$ cat config.mk
export PLATFORM = ihp-sg13g2
export DESIGN_NAME = led_scan_engine_flat
export DESIGN_NICKNAME = d
export VERILOG_FILES = /design/src/rtl/led_scan_pkg.sv /design/src/rtl/led_scan_engine_if.sv /design/src/rtl/led_scan_prescaler.sv /design/src/rtl/led_scan_engine.sv /design/src/flat_wrapper.sv
export SDC_FILE = /design/constraint.sdc
export NUM_CORES = 1
export LEC_CHECK = 0
export BUFFER_PORTS_ARGS = -buffer_cell sg13g2_buf_2
export CAP_MARGIN = 20
export CORE_UTILIZATION = 53
export CTS_CLUSTER_SIZE = 4
export DETAILED_ROUTE_END_ITERATION = 10
export HOLD_SLACK_MARGIN = 0.08
export PLACE_DENSITY_LB_ADDON = 0.15
export SLEW_MARGIN = 30
export SYNTH_ARGS = -nofsm -noshare
export SYNTH_HDL_FRONTEND = slang
export SYNTH_HIERARCHICAL = 1
export SYNTH_SLANG_ARGS = --single-unit
export TNS_END_PERCENT = 10
$ cat constraint.sdc
create_clock -name clk -period 1.9 [get_ports clk]
set_input_delay 0.095 -clock clk [delete_from_list [all_inputs] [get_ports clk]]
set_output_delay 0.095 -clock clk [all_outputs]
set_load 0.02 [all_outputs]
$ cat src/rtl/led_scan_pkg.sv
// Shared state and mode encodings for the LED scan engine.
package led_scan_pkg;

  typedef enum logic [1:0] {
    DWELL_LO = 2'd0,
    UP       = 2'd1,
    DWELL_HI = 2'd2,
    DOWN     = 2'd3
  } scan_state_t;

  localparam logic [1:0] MODE_BOUNCE = 2'b00;
  localparam logic [1:0] MODE_ROT_L  = 2'b01;
  localparam logic [1:0] MODE_ROT_R  = 2'b10;
  localparam logic [1:0] MODE_HOLD   = 2'b11;

endpackage

$ cat src/rtl/led_scan_engine_if.sv
// Control/status bundle between the register block and the LED scan engine.
// The trail signal exists only when LED_TRAIL_EN is defined.
interface led_scan_engine_if #(
  parameter int WIDTH   = 8,
  parameter int DIV_W   = 16,
  parameter int DWELL_W = 4
);
  localparam int POS_W = $clog2(WIDTH);

  logic               enable;
  logic [1:0]         mode;
  logic [DIV_W-1:0]   step_div;
  logic [DWELL_W-1:0] dwell_lo;
  logic [DWELL_W-1:0] dwell_hi;
  logic [WIDTH-1:0]   count;
  logic [POS_W-1:0]   pos;
  logic               dir;
  logic               end_hit;
`ifdef LED_TRAIL_EN
  logic [WIDTH-1:0]   trail;
`endif

  modport master (
    output enable, mode, step_div, dwell_lo, dwell_hi,
`ifdef LED_TRAIL_EN
    input  trail,
`endif
    input  count, pos, dir, end_hit
  );

  modport slave (
    input  enable, mode, step_div, dwell_lo, dwell_hi,
`ifdef LED_TRAIL_EN
    output trail,
`endif
    output count, pos, dir, end_hit
  );

endinterface

$ cat src/rtl/led_scan_prescaler.sv
// Step-rate prescaler: one tick every step_div+1 enabled cycles.
module led_scan_prescaler #(
  parameter int DIV_W = 16
) (
  input  logic             clk,
  input  logic             reset,
  input  logic             enable,
  input  logic [DIV_W-1:0] step_div,
  output logic             tick
);

  logic [DIV_W-1:0] div_cnt;

  // An equality compare lets a lowered step_div wrap through 2^DIV_W instead of locking up.
  assign tick = enable && (div_cnt == step_div);

  always_ff @(posedge clk) begin
    if (!reset)      div_cnt <= '0;
    else if (tick)   div_cnt <= '0;
    else if (enable) div_cnt <= div_cnt + 1'b1;
  end

endmodule

$ cat src/rtl/led_scan_engine.sv
// One-hot LED scanner: bounce with end dwell, rotate either way, or hold.
// Optional LED_TRAIL_EN adds a two-lit comet trail output.
//
// state    | meaning
// DWELL_LO | parked at pos 0, counting down dwell_lo hold ticks
// UP       | bounce sweep toward WIDTH-1
// DWELL_HI | parked at pos WIDTH-1, counting down dwell_hi hold ticks
// DOWN     | bounce sweep toward 0
module led_scan_engine
  import led_scan_pkg::*;
#(
  parameter int WIDTH   = 8,
  parameter int DIV_W   = 16,
  parameter int DWELL_W = 4
) (
  input logic            clk,
  input logic            reset,
  led_scan_engine_if.slave bus
);

  localparam int POS_W = $clog2(WIDTH);
  localparam logic [POS_W-1:0] LAST     = POS_W'(WIDTH - 1);
  localparam logic [POS_W-1:0] PRE_LAST = POS_W'(WIDTH - 2);
  localparam logic [POS_W-1:0] FIRST_UP = POS_W'(1);
  localparam logic [WIDTH-1:0] ONE_HOT0 = {{(WIDTH-1){1'b0}}, 1'b1};

  scan_state_t        state, state_n, cur;
  logic [POS_W-1:0]   pos, pos_n;
  logic [WIDTH-1:0]   count;
  logic               dir, dir_n;
  logic [DWELL_W-1:0] dwell_cnt, dwell_n;
  logic               hit_q, hit_n;
  logic [1:0]         mode_q, mode_n;
  logic               tick;

  led_scan_prescaler #(.DIV_W(DIV_W)) u_prescaler (
    .clk      (clk),
    .reset    (reset),
    .enable   (bus.enable),
    .step_div (bus.step_div),
    .tick     (tick)
  );

  always_ff @(posedge clk) begin
    if (!reset) begin
      state     <= DWELL_LO;
      pos       <= '0;
      count     <= ONE_HOT0;
      dir       <= 1'b0;
      dwell_cnt <= bus.dwell_lo;
      hit_q     <= 1'b0;
      mode_q    <= MODE_BOUNCE;
    end else begin
      state     <= state_n;
      pos       <= pos_n;
      count     <= ONE_HOT0 << pos_n;
      dir       <= dir_n;
      dwell_cnt <= dwell_n;
      hit_q     <= hit_n;
      mode_q    <= mode_n;
    end
  end

  always_comb begin
    state_n = state;
    pos_n   = pos;
    dir_n   = dir;
    dwell_n = dwell_cnt;
    hit_n   = 1'b0;
    mode_n  = mode_q;
    cur     = state;
    if (tick) begin
      mode_n = bus.mode;
      case (bus.mode)
        MODE_BOUNCE: begin
          if (mode_q != MODE_BOUNCE && pos == LAST) begin
            state_n = DWELL_HI;
            dwell_n = bus.dwell_hi;
          end else if (mode_q != MODE_BOUNCE && pos == '0) begin
            state_n = DWELL_LO;
            dwell_n = bus.dwell_lo;
          end else begin
            if (mode_q != MODE_BOUNCE)
              cur = (mode_q == MODE_ROT_R) ? DOWN : UP;
            case (cur)
              DWELL_LO: begin
                if (dwell_cnt != '0) dwell_n = dwell_cnt - 1'b1;
                else begin
                  pos_n   = FIRST_UP;
                  dir_n   = 1'b0;
                  state_n = UP;
                end
              end
              UP: begin
                pos_n   = pos + 1'b1;
                dir_n   = 1'b0;
                state_n = UP;
              end
              DWELL_HI: begin
                if (dwell_cnt != '0) dwell_n = dwell_cnt - 1'b1;
                else begin
                  pos_n   = PRE_LAST;
                  dir_n   = 1'b1;
                  state_n = DOWN;
                end
              end
              DOWN: begin
                pos_n   = pos - 1'b1;
                dir_n   = 1'b1;
                state_n = DOWN;
              end
              default: ;
            endcase
            // A sweep step landing on an end parks there; this also covers WIDTH=2 dwell exits.
            if (state_n == UP && pos_n == LAST) begin
              state_n = DWELL_HI;
              dwell_n = bus.dwell_hi;
              hit_n   = 1'b1;
            end else if (state_n == DOWN && pos_n == '0) begin
              state_n = DWELL_LO;
              dwell_n = bus.dwell_lo;
              hit_n   = 1'b1;
            end
          end
        end
        MODE_ROT_L: begin
          pos_n = (pos == LAST) ? '0 : pos + 1'b1;
          dir_n = 1'b0;
          hit_n = (pos_n == LAST) || (pos_n == '0);
        end
        MODE_ROT_R: begin
          pos_n = (pos == '0) ? LAST : pos - 1'b1;
          dir_n = 1'b1;
          hit_n = (pos_n == LAST) || (pos_n == '0);
        end
        default: ;
      endcase
    end
  end

  assign bus.count   = count;
  assign bus.pos     = pos;
  assign bus.dir     = dir;
  assign bus.end_hit = hit_q & bus.enable;

`ifdef LED_TRAIL_EN
  logic [WIDTH-1:0] prev_count;

  // Refreshed on every tick, so a hold tick collapses the trail onto the lit bit.
  always_ff @(posedge clk) begin
    if (!reset)    prev_count <= ONE_HOT0;
    else if (tick) prev_count <= count;
  end

  assign bus.trail = count | prev_count;
`endif

endmodule

$ cat src/flat_wrapper.sv
// flat-port wrapper written by rule: the top's interface ports become plain ports
module led_scan_engine_flat import led_scan_pkg::*;
#(
  parameter int WIDTH   = 8,
  parameter int DIV_W   = 16,
  parameter int DWELL_W = 4
)
  (clk, reset, bus_enable, bus_mode, bus_step_div, bus_dwell_lo, bus_dwell_hi, bus_count, bus_pos, bus_dir, bus_end_hit);
  led_scan_engine_if #(.WIDTH(WIDTH), .DIV_W(DIV_W), .DWELL_W(DWELL_W)) bus_i ();
  input logic clk;
  input logic reset;
  input wire logic [$bits(bus_i.enable)-1:0] bus_enable;
  input wire logic [$bits(bus_i.mode)-1:0] bus_mode;
  input wire logic [$bits(bus_i.step_div)-1:0] bus_step_div;
  input wire logic [$bits(bus_i.dwell_lo)-1:0] bus_dwell_lo;
  input wire logic [$bits(bus_i.dwell_hi)-1:0] bus_dwell_hi;
  output wire logic [$bits(bus_i.count)-1:0] bus_count;
  output wire logic [$bits(bus_i.pos)-1:0] bus_pos;
  output wire logic [$bits(bus_i.dir)-1:0] bus_dir;
  output wire logic [$bits(bus_i.end_hit)-1:0] bus_end_hit;
  assign bus_i.enable = bus_enable;
  assign bus_i.mode = bus_mode;
  assign bus_i.step_div = bus_step_div;
  assign bus_i.dwell_lo = bus_dwell_lo;
  assign bus_i.dwell_hi = bus_dwell_hi;
  assign bus_count = bus_i.count;
  assign bus_pos = bus_i.pos;
  assign bus_dir = bus_i.dir;
  assign bus_end_hit = bus_i.end_hit;
  led_scan_engine #(.WIDTH(WIDTH), .DIV_W(DIV_W), .DWELL_W(DWELL_W)) u_core (.clk(clk), .reset(reset), .bus(bus_i));
endmodule
==> tab_implementation.tex, run 1 <==
\begin{tabular}{lr}
\hline
Metric & Value \\
\hline
\multicolumn{2}{l}{\textbf{Setup path}} \\
\quad Type of element capturing the critical path & flop \\
\quad Critical-path top delay cell & sg13g2\_dfrbpq\_2 \\
\quad CP max FO & 6 \\
\quad Critical path data required time & about 2 ns \\
\quad WP data arrival & 1.91 ns \\
\quad WP buf/inv & 1 \\
\quad Setup crit start kind & flop \\
\quad Crit Path Category & reg2reg \\
\quad CP cell instances & xnor2\_1, nand4\_1, nor4\_2, and2\_2, nand2b\_2, buf\_1, o21ai\_1, a22oi\_1, and3\_1, a221oi\_1, a21o\_1 \\
\quad Maximum cell stage delay along the critical path & between 0.2 and 0.25 ns \\
\quad Cell class contributing the biggest share of worst-path delay & simple AND/OR/NAND/NOR gates \\
\multicolumn{2}{l}{\textbf{Timing}} \\
\quad Max-fanout violation count & 0 \\
\quad Fin Hold WS & between 0.09 and 0.1 ns \\
\quad Final Slew Violations & 0 \\
\quad Setup clock skew after layout & 0.006853 ns \\
\quad Shortest period the worst path allows & about 1.8 ns \\
\quad Share of the clock period used by the worst path after layout & 0.9470 \\
\quad Final setup viols & 0 \\
\quad Sum of negative setup slack & 0 ns \\
\quad Actual transition at the worst max-transition pin & roughly 0.27 ns \\
\quad Achievable frequency & roughly 560 MHz \\
\quad Count of endpoints failing hold in the final timing report & 0 \\
\quad Remaining max-slew budget at the tightest pin & 0.8943 \\
\multicolumn{2}{l}{\textbf{Floorplan}} \\
\quad Std-Cell Rows & 25 \\
\quad Starting utilization of the core area & 0.5403 \\
\quad Die Y & between 100 and 150 microns \\
\quad Width of the die & roughly 130 microns \\
\quad Number of primary I/O pins & 42 \\
\quad Die Outline Area & $\sim$0.017 sq mm \\
\quad Core Area & 0.009027 sq mm \\
\quad Well-Tap Cells & 0 \\
\multicolumn{2}{l}{\textbf{Cells and area}} \\
\quad Area growth, synth to finish & 18.60\% \\
\quad Post-route cell area & 0.005784 sq mm \\
\quad Post-Layout Cell Count & 441 \\
\quad Fillcell total & 484 \\
\quad Multi-input gate area & 0.002700 sq mm \\
\quad Register area & 0.001818 sq mm \\
\quad Fraction of final layout cells with drive strength greater than 1 & 0.1610 \\
\quad Antenna diode count & 0 \\
\quad Number of nets in the final layout & 466 \\
\multicolumn{2}{l}{\textbf{Drt}} \\
\quad DRC errors left & 0 \\
\quad DRT Wirelength & between 9000 and 10000 microns \\
\quad Post-detailed-route via-to-cell ratio & 6.088 \\
\quad Pre-antenna DRT Iters & 4 \\
\quad Number of vias in the routed layout & between 2000 and 3000 \\
\quad Detailed-route wire length per cell & about 23 microns \\
\quad Final ANT Viol Nets & 0 \\
\quad Violation count after the first detailed-routing iteration & $\sim$240 \\
\multicolumn{2}{l}{\textbf{Place}} \\
\quad Final weighted congestion in routability-driven placement & between 0.4 and 0.5 \\
\quad Port Buffers & 41 \\
\quad Instance area after placement & between 0.005 and 0.006 sq mm \\
\quad DPL Wire Length & 7834 microns \\
\quad Placed cell count & just over 400 \\
\multicolumn{2}{l}{\textbf{Global route}} \\
\quad Antenna violations before repair & 0 \\
\quad Congestion Overflow GR & 0 \\
\quad First-pass GRT wire length & roughly 16000 microns \\
\quad Maximum number of pins on one net before global-route repair & 9 \\
\quad Number of global-route vias before repair & roughly 2600 \\
\quad GRT Resource Usage Total & 0.08132 \\
\multicolumn{2}{l}{\textbf{Clock tree}} \\
\quad Largest buffer count on any clock path & 2 \\
\quad Number of clock buffers inserted by TritonCTS & 9 \\
\quad Num Clock Sinks & 37 \\
\quad Clk slew on worst S/H paths & roughly 0.040 ns \\
\quad Insertion delay of the later-clocked pin in the worst-skew pair & 0.23 ns \\
\quad Clock tree from TritonCTS & built \\
\quad Clock tree root buffer cell & sg13g2\_buf\_4 \\
\quad H-tree levels & 3 \\
\multicolumn{2}{l}{\textbf{Pwr}} \\
\quad Cell leakage power & between 200 and 250 nW \\
\quad Pwr Density & about 270 mW/mm\^{}2 \\
\quad Post-layout total power & roughly 1.6 mW \\
\quad Worst-case vdd ir drop & around 2000 uV \\
\multicolumn{2}{l}{\textbf{Yosys}} \\
\quad Gate Count Post-Synth & 324 \\
\quad Main synth FF type & sg13g2\_dfrbpq\_1 \\
\quad Post-synthesis cell area & roughly 0.005 sq mm \\
\quad Number of unique standard cell types used by synthesis & 38 \\
\quad Top post-synthesis cells by area & sg13g2\_dfrbpq\_1, sg13g2\_xnor2\_1, sg13g2\_a221oi\_1 \\
\quad Synthesized area divided by synthesized cell count & $\sim$15 sq um \\
\quad Synth Warn \# & 5 \\
\quad Share of synthesized area occupied by flip-flops and latches & 0.3717 \\
\quad Library cell occupying the most area in the post-synthesis netlist & sg13g2\_dfrbpq\_1 \\
\quad \#FFs+latches synth & 37 \\
\quad Post-synth top area share & 0.3717 \\
\multicolumn{2}{l}{\textbf{Min path}} \\
\quad Worst min-delay path class & in2reg \\
\multicolumn{2}{l}{\textbf{Job}} \\
\quad Max-cap violations & 0 \\
\multicolumn{2}{l}{\textbf{Status}} \\
\quad Status & complete, no violations \\
\hline
\end{tabular}
==> worst register-to-register path, stage by stage (launching register included) <==
cell and delay [ns]:
sg13g2_dfrbpq_2 0.23, sg13g2_xnor2_1 0.12, sg13g2_nand4_1 0.14, sg13g2_nor4_2 0.20, sg13g2_and2_2 0.17, sg13g2_nand2b_2 0.07
sg13g2_buf_1 0.10, sg13g2_o21ai_1 0.09, sg13g2_a22oi_1 0.10, sg13g2_and3_1 0.13, sg13g2_a221oi_1 0.18, sg13g2_a21o_1 0.15
==> layout by cell type, fill, tap and decap left out, types with 2 or more instances in the layout <==
| cell | n |
|---|---|
| sg13g2_mux2_1 | 3 |
| sg13g2_nor2_2 | 3 |
| sg13g2_nor3_1 | 14 |
| sg13g2_dfrbpq_2 | 3 |
| sg13g2_a221oi_1 | 19 |
| sg13g2_nor2_1 | 16 |
| sg13g2_nand4_1 | 9 |
| sg13g2_a21o_1 | 5 |
| sg13g2_o21ai_1 | 28 |
| sg13g2_nand2b_1 | 6 |
| sg13g2_buf_4 | 9 |
| sg13g2_or3_1 | 9 |
| sg13g2_or2_1 | 5 |
| sg13g2_nor4_1 | 2 |
| sg13g2_a22oi_1 | 7 |
| sg13g2_nor2b_1 | 9 |
| sg13g2_or3_2 | 3 |
| sg13g2_and4_1 | 3 |
| sg13g2_xnor2_1 | 20 |
| sg13g2_inv_1 | 19 |
| sg13g2_nand3_1 | 12 |
| sg13g2_nand2_1 | 28 |
| sg13g2_and2_1 | 9 |
| sg13g2_dfrbpq_1 | 34 |
| sg13g2_buf_2 | 43 |
| sg13g2_nor4_2 | 3 |
| sg13g2_a21oi_1 | 17 |
| sg13g2_xor2_1 | 2 |
| sg13g2_and3_1 | 7 |
| sg13g2_buf_1 | 38 |
| sg13g2_dlygate4sd3_1 | 6 |
| sg13g2_tiehi | 37 |
| sg13g2_nand3b_1 | 5 |
==> per-stage QoR <==
stage / setup slack [ns] / util
floorplan: 0.0003316 / -
detailed placement: 0.09866 / 0.6050
finish: 0.1006 / 0.6408
CTS: 0.08252 / 0.6346
global placement: 0.09558 / 0.6050
global route: -0.006790 / 0.6408
==> layout make-up <==
| class | instances | area share |
|---|---|---|
| inverters | 16 | 0.01506 |
| clock inverters | 3 | 0.002823 |
| tie cells | 37 | 0.04642 |
| repair buffers | 84 | 0.1283 |
| flip-flops and latches | 37 | 0.3143 |
| multi-input cells | 252 | 0.4668 |
| clock buffers | 12 | 0.02635 |
==> where the power goes <==
part / internal [mW] / switching, mW / total [mW]
clock: 0.196 / 0.189 / 0.385
sequential: 1.06 / 0.0119 / 1.07
combinational: 0.0578 / 0.0564 / 0.114
==> cells in the mapped netlist (3+ instances only) <==
master	count
sg13g2_nand4_1	9
sg13g2_nand2_1	28
sg13g2_nor2_1	17
sg13g2_buf_8	8
sg13g2_nand3b_1	5
sg13g2_and4_1	3
sg13g2_nor3_1	14
sg13g2_xnor2_1	20
sg13g2_and3_1	7
sg13g2_nor4_2	3
sg13g2_or3_1	9
sg13g2_a21o_1	5
sg13g2_buf_1	7
sg13g2_or2_1	5
sg13g2_mux2_1	3
sg13g2_dfrbpq_1	37
sg13g2_a22oi_1	7
sg13g2_a221oi_1	19
sg13g2_nand2b_1	6
sg13g2_and2_1	10
sg13g2_inv_1	16
sg13g2_a21oi_1	17
sg13g2_nand3_1	12
sg13g2_o21ai_1	28
sg13g2_nor2b_1	9
sg13g2_or3_2	3
==> flip-flops by register name (all words and copies together) (netlist names) <==
register and cells:
u_core/bus.pos 3, u_core/hit_q 1, u_core/u_prescaler/div_cnt 16, u_core/bus.dir 1, u_core/mode_q 2, u_core/state 2, u_core/dwell_cnt 4, u_core/bus.count 8
==> worst paths after layout <==
kind / from / to / slack, ns / depth (start not counted)
max: u_core/u_prescaler/div_cnt[0] / u_core/bus.count[0] / 0.10 / 11
min: bus_mode[1] / u_core/mode_q[1] / 0.09 / 3
max reg2reg: u_core/u_prescaler/div_cnt[0] / u_core/bus.count[0] / 0.10 / 11
min reg2reg: u_core/u_prescaler/div_cnt[14] / u_core/u_prescaler/div_cnt[14] / 0.34 / 2
==> kinds of logic after synthesis <==
logic type / count (synthesis) / share of synthesized area
other cells: 2 / 0.002976
buf+inv: 33 / 0.07292
compound gates: 78 / 0.1748
mux: 3 / 0.01116
flops: 37 / 0.3717
xor+xnor: 22 / 0.06548
simple gates: 149 / 0.3010
==> what timing repair did <==
item | in CTS | in global routing
setup buffers | 0 | 7
resized for setup | 0 | 2
endpoints found under the setup margin | 0 | 9
hold endpoints to repair | 9 | 0
hold buffers | 6 | 0
==> metal layers <==
| metal | GRT usage | vias to the layer above | wire length (microns) |
|---|---|---|---|
| Metal1 | - | 1394 | - |
| Metal2 | 0.2339 | 1206 | 5766 |
| Metal3 | 0.1071 | 83 | 3747 |
| Metal4 | 0.001929 | 2 | 409 |
| Metal5 | 0 | - | 10 |
Note: power is estimated with default switching activity, not from simulation.
==> run 2: changes to the inputs <==
- PLACE_DENSITY_LB_ADDON: 0.15 -> 0.05
==> run 2 against run 1 <==
  * First-iteration DRC count shrank 12%
  * Sequential power about the same
  * Worst setup slack better by 0.030 ns
  * Utilization fell by 0.28 points
  * Final cell count decreased by 0.91%
  * Clock skew hardly changed
  * Count of clock-buffer cells in the layout unchanged
  * Combinational power barely moved
  * Routed wire length is 2.3% lower
==> tab_implementation.tex, run 2 (synthesis gave the netlist of run 1 again) <==
\begin{tabular}{lr}
\hline
Metric & Value \\
\hline
\multicolumn{2}{l}{\textbf{Status}} \\
\quad Status & complete, no violations \\
\multicolumn{2}{l}{\textbf{Setup path}} \\
\quad Maximum cell stage delay along the critical path & roughly 0.21 ns \\
\quad Critical path data required time & between 2 and 2.5 ns \\
\quad Worst reg2reg path startpoint & u\_core/u\_prescaler/div\_cnt[13] \\
\quad WP buf/inv & 0 \\
\quad R2R cell count & 10 \\
\quad Number of gates on the worst path with buffers counted & 10 \\
\quad Cell class contributing the biggest share of worst-path delay & simple AND/OR/NAND/NOR gates \\
\quad Setup crit start kind & flop \\
\quad Reg2reg setup slack & $\sim$0.13 ns \\
\quad Critical-path top delay cell & sg13g2\_dfrbpq\_2 \\
\quad Crit Path Category & reg2reg \\
\quad CP max FO & 5 \\
\quad WP data arrival & around 1.9 ns \\
\quad Type of element capturing the critical path & flop \\
\quad Reg2reg end & u\_core/bus.count[0] \\
\quad CP cell instances & xnor2\_1, nand4\_1, nor4\_2, and2\_2, nand2b\_2, nor2\_2, nor2b\_1, nand3\_1, a221oi\_1, a21o\_1 \\
\multicolumn{2}{l}{\textbf{Timing}} \\
\quad Fin Hold WS & 0.09986 ns \\
\quad Remaining max-slew budget at the tightest pin & 0.8882 \\
\quad Final Slew Violations & 0 \\
\quad Setup clock skew after layout & 0.007131 ns \\
\quad Final setup viols & 0 \\
\quad Count of endpoints failing hold in the final timing report & 0 \\
\quad Max-fanout violation count & 0 \\
\quad Actual transition at the worst max-transition pin & roughly 0.28 ns \\
\quad Achievable frequency & between 500 and 600 MHz \\
\quad Share of the clock period used by the worst path after layout & 0.9314 \\
\quad Shortest period the worst path allows & around 1.8 ns \\
\multicolumn{2}{l}{\textbf{Cells and area}} \\
\quad Biggest registers after layout & u\_core/u\_prescaler/div\_cnt x16, u\_core/bus.count x8, u\_core/dwell\_cnt x4 \\
\quad Max FFs per register & 16 \\
\quad Largest register by flop count & u\_core/u\_prescaler/div\_cnt \\
\quad Most frequent cells in the layout & sg13g2\_buf\_2, sg13g2\_tiehi, sg13g2\_buf\_1 \\
\quad Area growth, synth to finish & 18.08\% \\
\quad Post-Layout Cell Count & between 400 and 500 \\
\quad Fraction of final layout cells with drive strength greater than 1 & 0.1625 \\
\quad Post-route cell area & between 0.005 and 0.006 sq mm \\
\quad Number of nets in the final layout & about 460 \\
\quad Most common cell after layout, fill and taps aside & sg13g2\_buf\_2 \\
\quad Antenna diode count & 0 \\
\multicolumn{2}{l}{\textbf{Floorplan}} \\
\quad Std-Cell Rows & 25 \\
\quad Well-Tap Cells & 0 \\
\quad Starting utilization of the core area & 0.5403 \\
\quad Width of the die & between 100 and 150 microns \\
\quad Die Outline Area & between 0.015 and 0.02 sq mm \\
\quad Number of primary I/O pins & 42 \\
\quad Die Y & about 130 microns \\
\quad Core Area & between 0.009 and 0.01 sq mm \\
\multicolumn{2}{l}{\textbf{Clock tree}} \\
\quad Largest buffer count on any clock path & 2 \\
\quad Insertion delay of the later-clocked pin in the worst-skew pair & 0.23 ns \\
\quad Num Clock Sinks & 37 \\
\quad Number of clock buffers inserted by TritonCTS & 9 \\
\quad H-tree levels & 3 \\
\quad Clock tree from TritonCTS & built \\
\quad Clock tree root buffer cell & sg13g2\_buf\_4 \\
\quad Clk slew on worst S/H paths & 0.05 ns \\
\multicolumn{2}{l}{\textbf{Drt}} \\
\quad Final ANT Viol Nets & 0 \\
\quad DRC errors left & 0 \\
\quad Detailed-route wire length per cell & $\sim$22 microns \\
\quad Number of vias in the routed layout & $\sim$2700 \\
\quad Pre-antenna DRT Iters & 4 \\
\quad DRT Wirelength & between 9000 and 10000 microns \\
\quad Violation count after the first detailed-routing iteration & 211 \\
\quad Post-detailed-route via-to-cell ratio & a little over 6 \\
\multicolumn{2}{l}{\textbf{Min path}} \\
\quad Hold EP & u\_core/bus.dir \\
\quad Worst min-delay path class & in2reg \\
\quad Hold Crit Depth & 3 \\
\quad Worst Hold Launch & bus\_mode[1] \\
\multicolumn{2}{l}{\textbf{Place}} \\
\quad DPL Wire Length & between 7000 and 8000 microns \\
\quad Instance area after placement & roughly 0.0055 sq mm \\
\quad Placed cell count & 413 \\
\quad Port Buffers & 41 \\
\quad Final weighted congestion in routability-driven placement & 0.5061 \\
\multicolumn{2}{l}{\textbf{Global route}} \\
\quad Antenna violations before repair & 0 \\
\quad Number of global-route vias before repair & approximately 2600 \\
\quad First-pass GRT wire length & between 15000 and 20000 microns \\
\quad Maximum number of pins on one net before global-route repair & 9 \\
\quad GRT Resource Usage Total & 0.07944 \\
\quad Congestion Overflow GR & 0 \\
\multicolumn{2}{l}{\textbf{Pwr}} \\
\quad Worst-case vdd ir drop & 2864 uV \\
\quad Post-layout total power & roughly 1.6 mW \\
\quad Pwr Density & 273.4 mW/mm\^{}2 \\
\quad Cell leakage power & roughly 230 nW \\
\multicolumn{2}{l}{\textbf{Job}} \\
\quad Max-cap violations & 0 \\
\hline
\end{tabular}
[run 2: worst min-delay path, cell delays in order]
cell and delay [ns]:
sg13g2_buf_2 0.08, sg13g2_nor2_1 0.07, sg13g2_nor3_1 0.04
[run 2: metal layers]
| layer | wire (microns) | GRT usage | vias to the layer above |
|---|---|---|---|
| Metal3 | 3742 | 0.1085 | 64 |
| Metal1 | - | - | 1384 |
| Metal2 | 5607 | 0.2229 | 1218 |
| Metal4 | 350 | 0.002204 | 3 |
| Metal5 | 9 | 0 | - |
[run 2: timing repair]
item / in CTS / in global routing
setup endpoints to repair: 0 / 9
hold endpoints to repair: 8 / 0
hold buffers: 6 / 0
resized for setup: 0 / 4
setup buffers: 0 / 3
[run 2: how the worst max path moves through the flow]
stage          slack, ns                            from                  end
2_1_floorplan     0.0003   u_core/u_prescaler/div_cnt[7]  u_core/bus.count[0]
3_3_place_gp        0.12   u_core/u_prescaler/div_cnt[1]  u_core/bus.count[0]
3_5_place_dp        0.11   u_core/u_prescaler/div_cnt[1]  u_core/bus.count[0]
4_1_cts              0.1   u_core/u_prescaler/div_cnt[1]  u_core/bus.count[0]
5_1_grt          -0.0005  u_core/u_prescaler/div_cnt[11]  u_core/bus.count[0]
6_report            0.13  u_core/u_prescaler/div_cnt[13]  u_core/bus.count[0]
[run 2: cell type report]
| class | count | area [sq um] |
|---|---|---|
| fill | 484 | 3268 |
| multi-input combinational | 252 | 2705 |
| sequential | 37 | 1820 |
| timing repair buffer | 80 | 709.4 |
| tie | 37 | 268.5 |
| clock buffer | 12 | 152.4 |
| inverter | 16 | 87.09 |
| clock inverter | 3 | 16.33 |
[run 2: power by group]
group,internal [mW],switching [mW]
clock,0.196,0.191
combinational,0.0578,0.0559
sequential,1.06,0.0118
[run 2: metrics by stage]
step	setup TNS, ns	utilization	setup slack (ns)
floorplan	0	-	0.0003316
global placement	0	0.6048	0.1188
detailed placement	0	0.6048	0.1125
CTS	0	0.6344	0.09504
global route	-0.0005209	0.6380	-0.0005209
finish	0	0.6380	0.1303
==> run 3: changes to the inputs <==
- CORE_ASPECT_RATIO: unset -> 1.25
- CTS_CLUSTER_SIZE: 4 -> 6
==> run 3 against run 2 <==
  * Combinational power about the same
  * Global-route usage increased by 0.68 points
  * Cell area up 0.28%
  * Clock skew down 0.00081 ns
  * Non-clock buffer count is 2 higher
  * Clock power rose by 2%
  * Critical path depth did not move
  * Register-to-register slack got worse by 0.05 ns
  * Maximum frequency is 2.8% lower
  * Sequential share of layout area decreased by 0.089 points
  * Via count up 1.2%
  * Utilization up 0.065 points
  * Critical endpoint unchanged
==> tab_implementation.tex, run 3 (synthesis gave the netlist of run 1 again) <==
\begin{tabular}{lr}
\hline
Metric & Value \\
\hline
\multicolumn{2}{l}{\textbf{Setup path}} \\
\quad CP max FO & 6 \\
\quad Crit Path Category & reg2reg \\
\quad Type of element capturing the critical path & flop \\
\quad Setup crit start kind & flop \\
\quad R2R cell count & 10 \\
\quad WP data arrival & just under 2 ns \\
\quad Critical path data required time & between 2 and 2.5 ns \\
\multicolumn{2}{l}{\textbf{Drt}} \\
\quad Pre-antenna DRT Iters & 4 \\
\quad DRC errors left & 0 \\
\quad Post-detailed-route via-to-cell ratio & between 6 and 7 \\
\quad DRT Wirelength & 10530 microns \\
\quad Violation count after the first detailed-routing iteration & roughly 330 \\
\quad Detailed-route wire length per cell & 23.99 microns \\
\quad Final ANT Viol Nets & 0 \\
\quad Number of vias in the routed layout & between 2000 and 3000 \\
\multicolumn{2}{l}{\textbf{Timing}} \\
\quad Actual transition at the worst max-transition pin & around 0.28 ns \\
\quad Shortest period the worst path allows & approximately 1.8 ns \\
\quad Share of the clock period used by the worst path after layout & 0.9581 \\
\quad Remaining max-slew budget at the tightest pin & 0.8879 \\
\quad Setup clock skew after layout & about 0.0063 ns \\
\quad Final setup viols & 0 \\
\quad Count of endpoints failing hold in the final timing report & 0 \\
\quad Max-fanout violation count & 0 \\
\quad Final Slew Violations & 0 \\
\quad Achievable frequency & 549.4 MHz \\
\quad Sum of negative setup slack & 0 ns \\
\multicolumn{2}{l}{\textbf{Clock tree}} \\
\quad Num Clock Sinks & 37 \\
\quad Largest buffer count on any clock path & 2 \\
\quad H-tree levels & 3 \\
\quad Clock tree from TritonCTS & built \\
\quad Number of clock buffers inserted by TritonCTS & 9 \\
\quad Clock tree root buffer cell & sg13g2\_buf\_4 \\
\quad Insertion delay of the later-clocked pin in the worst-skew pair & between 0.2 and 0.25 ns \\
\quad Clk slew on worst S/H paths & roughly 0.040 ns \\
\multicolumn{2}{l}{\textbf{Cells and area}} \\
\quad Number of nets in the final layout & $\sim$460 \\
\quad Antenna diode count & 0 \\
\quad Area growth, synth to finish & 18.42\% \\
\quad Fraction of final layout cells with drive strength greater than 1 & 0.1708 \\
\quad Most common cell after layout, fill and taps aside & sg13g2\_buf\_2 \\
\quad Most frequent cells in the layout & sg13g2\_buf\_2, sg13g2\_buf\_1, sg13g2\_tiehi \\
\quad Fillcell total & 529 \\
\quad Biggest registers after layout & u\_core/u\_prescaler/div\_cnt x16, u\_core/bus.count x8, u\_core/dwell\_cnt x4 \\
\quad Post-Layout Cell Count & around 440 \\
\quad Max FFs per register & 16 \\
\quad Largest register by flop count & u\_core/u\_prescaler/div\_cnt \\
\multicolumn{2}{l}{\textbf{Min path}} \\
\quad Hold Crit Depth & 3 \\
\quad Worst min-delay path class & in2reg \\
\multicolumn{2}{l}{\textbf{Floorplan}} \\
\quad Width of the die & 120.8 microns \\
\quad Number of primary I/O pins & 42 \\
\quad Well-Tap Cells & 0 \\
\quad Die Y & about 140 microns \\
\quad Std-Cell Rows & 28 \\
\quad Core Area & between 0.009 and 0.01 sq mm \\
\quad Starting utilization of the core area & 0.5393 \\
\quad Die Outline Area & between 0.015 and 0.02 sq mm \\
\multicolumn{2}{l}{\textbf{Pwr}} \\
\quad Cell leakage power & 218.8 nW \\
\quad Worst-case vdd ir drop & about 1800 uV \\
\quad Pwr Density & around 270 mW/mm\^{}2 \\
\multicolumn{2}{l}{\textbf{Global route}} \\
\quad GRT Resource Usage Total & 0.08625 \\
\quad Metal3 GRT Util & 0.1045 \\
\quad Gr busiest metal & Metal2 \\
\quad First-pass GRT wire length & approximately 17000 microns \\
\quad Metal4 layer usage reported by global route & 0.004119 \\
\quad Congestion Overflow GR & 0 \\
\quad Metal2 Track Usage GR & 0.2543 \\
\quad Antenna violations before repair & 0 \\
\quad Number of global-route vias before repair & $\sim$2600 \\
\quad Maximum number of pins on one net before global-route repair & 9 \\
\multicolumn{2}{l}{\textbf{Place}} \\
\quad Placed cell count & about 410 \\
\quad Port Buffers & between 40 and 50 \\
\quad Final weighted congestion in routability-driven placement & around 0.5 \\
\quad DPL Wire Length & 8176 microns \\
\multicolumn{2}{l}{\textbf{Status}} \\
\quad Status & complete, no violations \\
\multicolumn{2}{l}{\textbf{Job}} \\
\quad Max-cap violations & 0 \\
\hline
\end{tabular}
-- run 3: cell count changes in the layout (fill, tap and decap cells not counted) --
| cell | change |
|---|---|
| sg13g2_nor2b_2 | +2 |
| sg13g2_buf_1 | +1 |
| sg13g2_dlygate4sd3_1 | -1 |
| sg13g2_buf_2 | +2 |
| sg13g2_nor2b_1 | -2 |
-- run 3: area by class of cell --
type,count,area [sq um],area share
clock buffer,12,152.4,0.02639
clock inverter,3,16.33,0.002828
inverter,16,87.09,0.01508
multi-input combinational,252,2713,0.4697
sequential,37,1820,0.3151
tie,37,268.5,0.04650
timing repair buffer,82,718.5,0.1244
-- run 3: final timing paths --
| kind | from | endpoint | slack [ns] |
|---|---|---|---|
| setup / recovery | u_core/u_prescaler/div_cnt[9] | u_core/bus.count[0] | 0.08 |
| hold / removal | bus_dwell_lo[3] | u_core/dwell_cnt[3] | 0.09 |
| setup reg to reg | u_core/u_prescaler/div_cnt[9] | u_core/bus.count[0] | 0.08 |
| hold reg to reg | u_core/bus.dir | u_core/bus.dir | 0.34 |
-- run 3: metrics by stage --
step / power (mW) / instance area [sq um] / setup slack [ns] / hold slack (ns) / utilization
floorplan: 1.156 / 5138 / 0.0003316 / 0.1767 / -
global placement: 1.188 / 5463 / 0.08773 / 0.2720 / 0.6041
detailed placement: 1.190 / 5463 / 0.06610 / 0.2778 / 0.6041
CTS: 1.588 / 5697 / 0.03779 / 0.08103 / 0.6300
global route: 1.642 / 5775 / -0.03703 / 0.08360 / 0.6386
finish: 1.580 / 5775 / 0.07968 / 0.09248 / 0.6386
-- run 3: where the power goes --
| part | internal [mW] | switching [mW] | total (mW) |
|---|---|---|---|
| Combinational | 0.0562 | 0.0569 | 0.113 |
| Sequential | 1.06 | 0.0113 | 1.07 |
| Clock | 0.196 | 0.198 | 0.394 |
-- run 3: worst max-delay path, cell delays in order, from the launching register on --
cell	delay (ns)
sg13g2_dfrbpq_1	0.22
sg13g2_xnor2_1	0.12
sg13g2_nand4_1	0.14
sg13g2_nor4_2	0.20
sg13g2_and2_2	0.16
sg13g2_nand2b_2	0.08
sg13g2_nor2_2	0.13
sg13g2_nor2b_2	0.16
sg13g2_nand3_1	0.11
sg13g2_a221oi_1	0.23
sg13g2_a21o_1	0.16
-- run 3: timing repair --
action,4_1_cts,5_1_grt
setup buffers,0,6
endpoints found under the setup margin,0,10
endpoints found under the hold margin,7,2
hold buffers,4,1
gates resized for setup,0,6
-- run 3: routing by layer --
| metal | routed length (microns) | vias up |
|---|---|---|
| Metal1 | - | 1388 |
| Metal2 | 6320 | 1209 |
| Metal3 | 3651 | 101 |
| Metal4 | 549 | 2 |
| Metal5 | 8 | - |
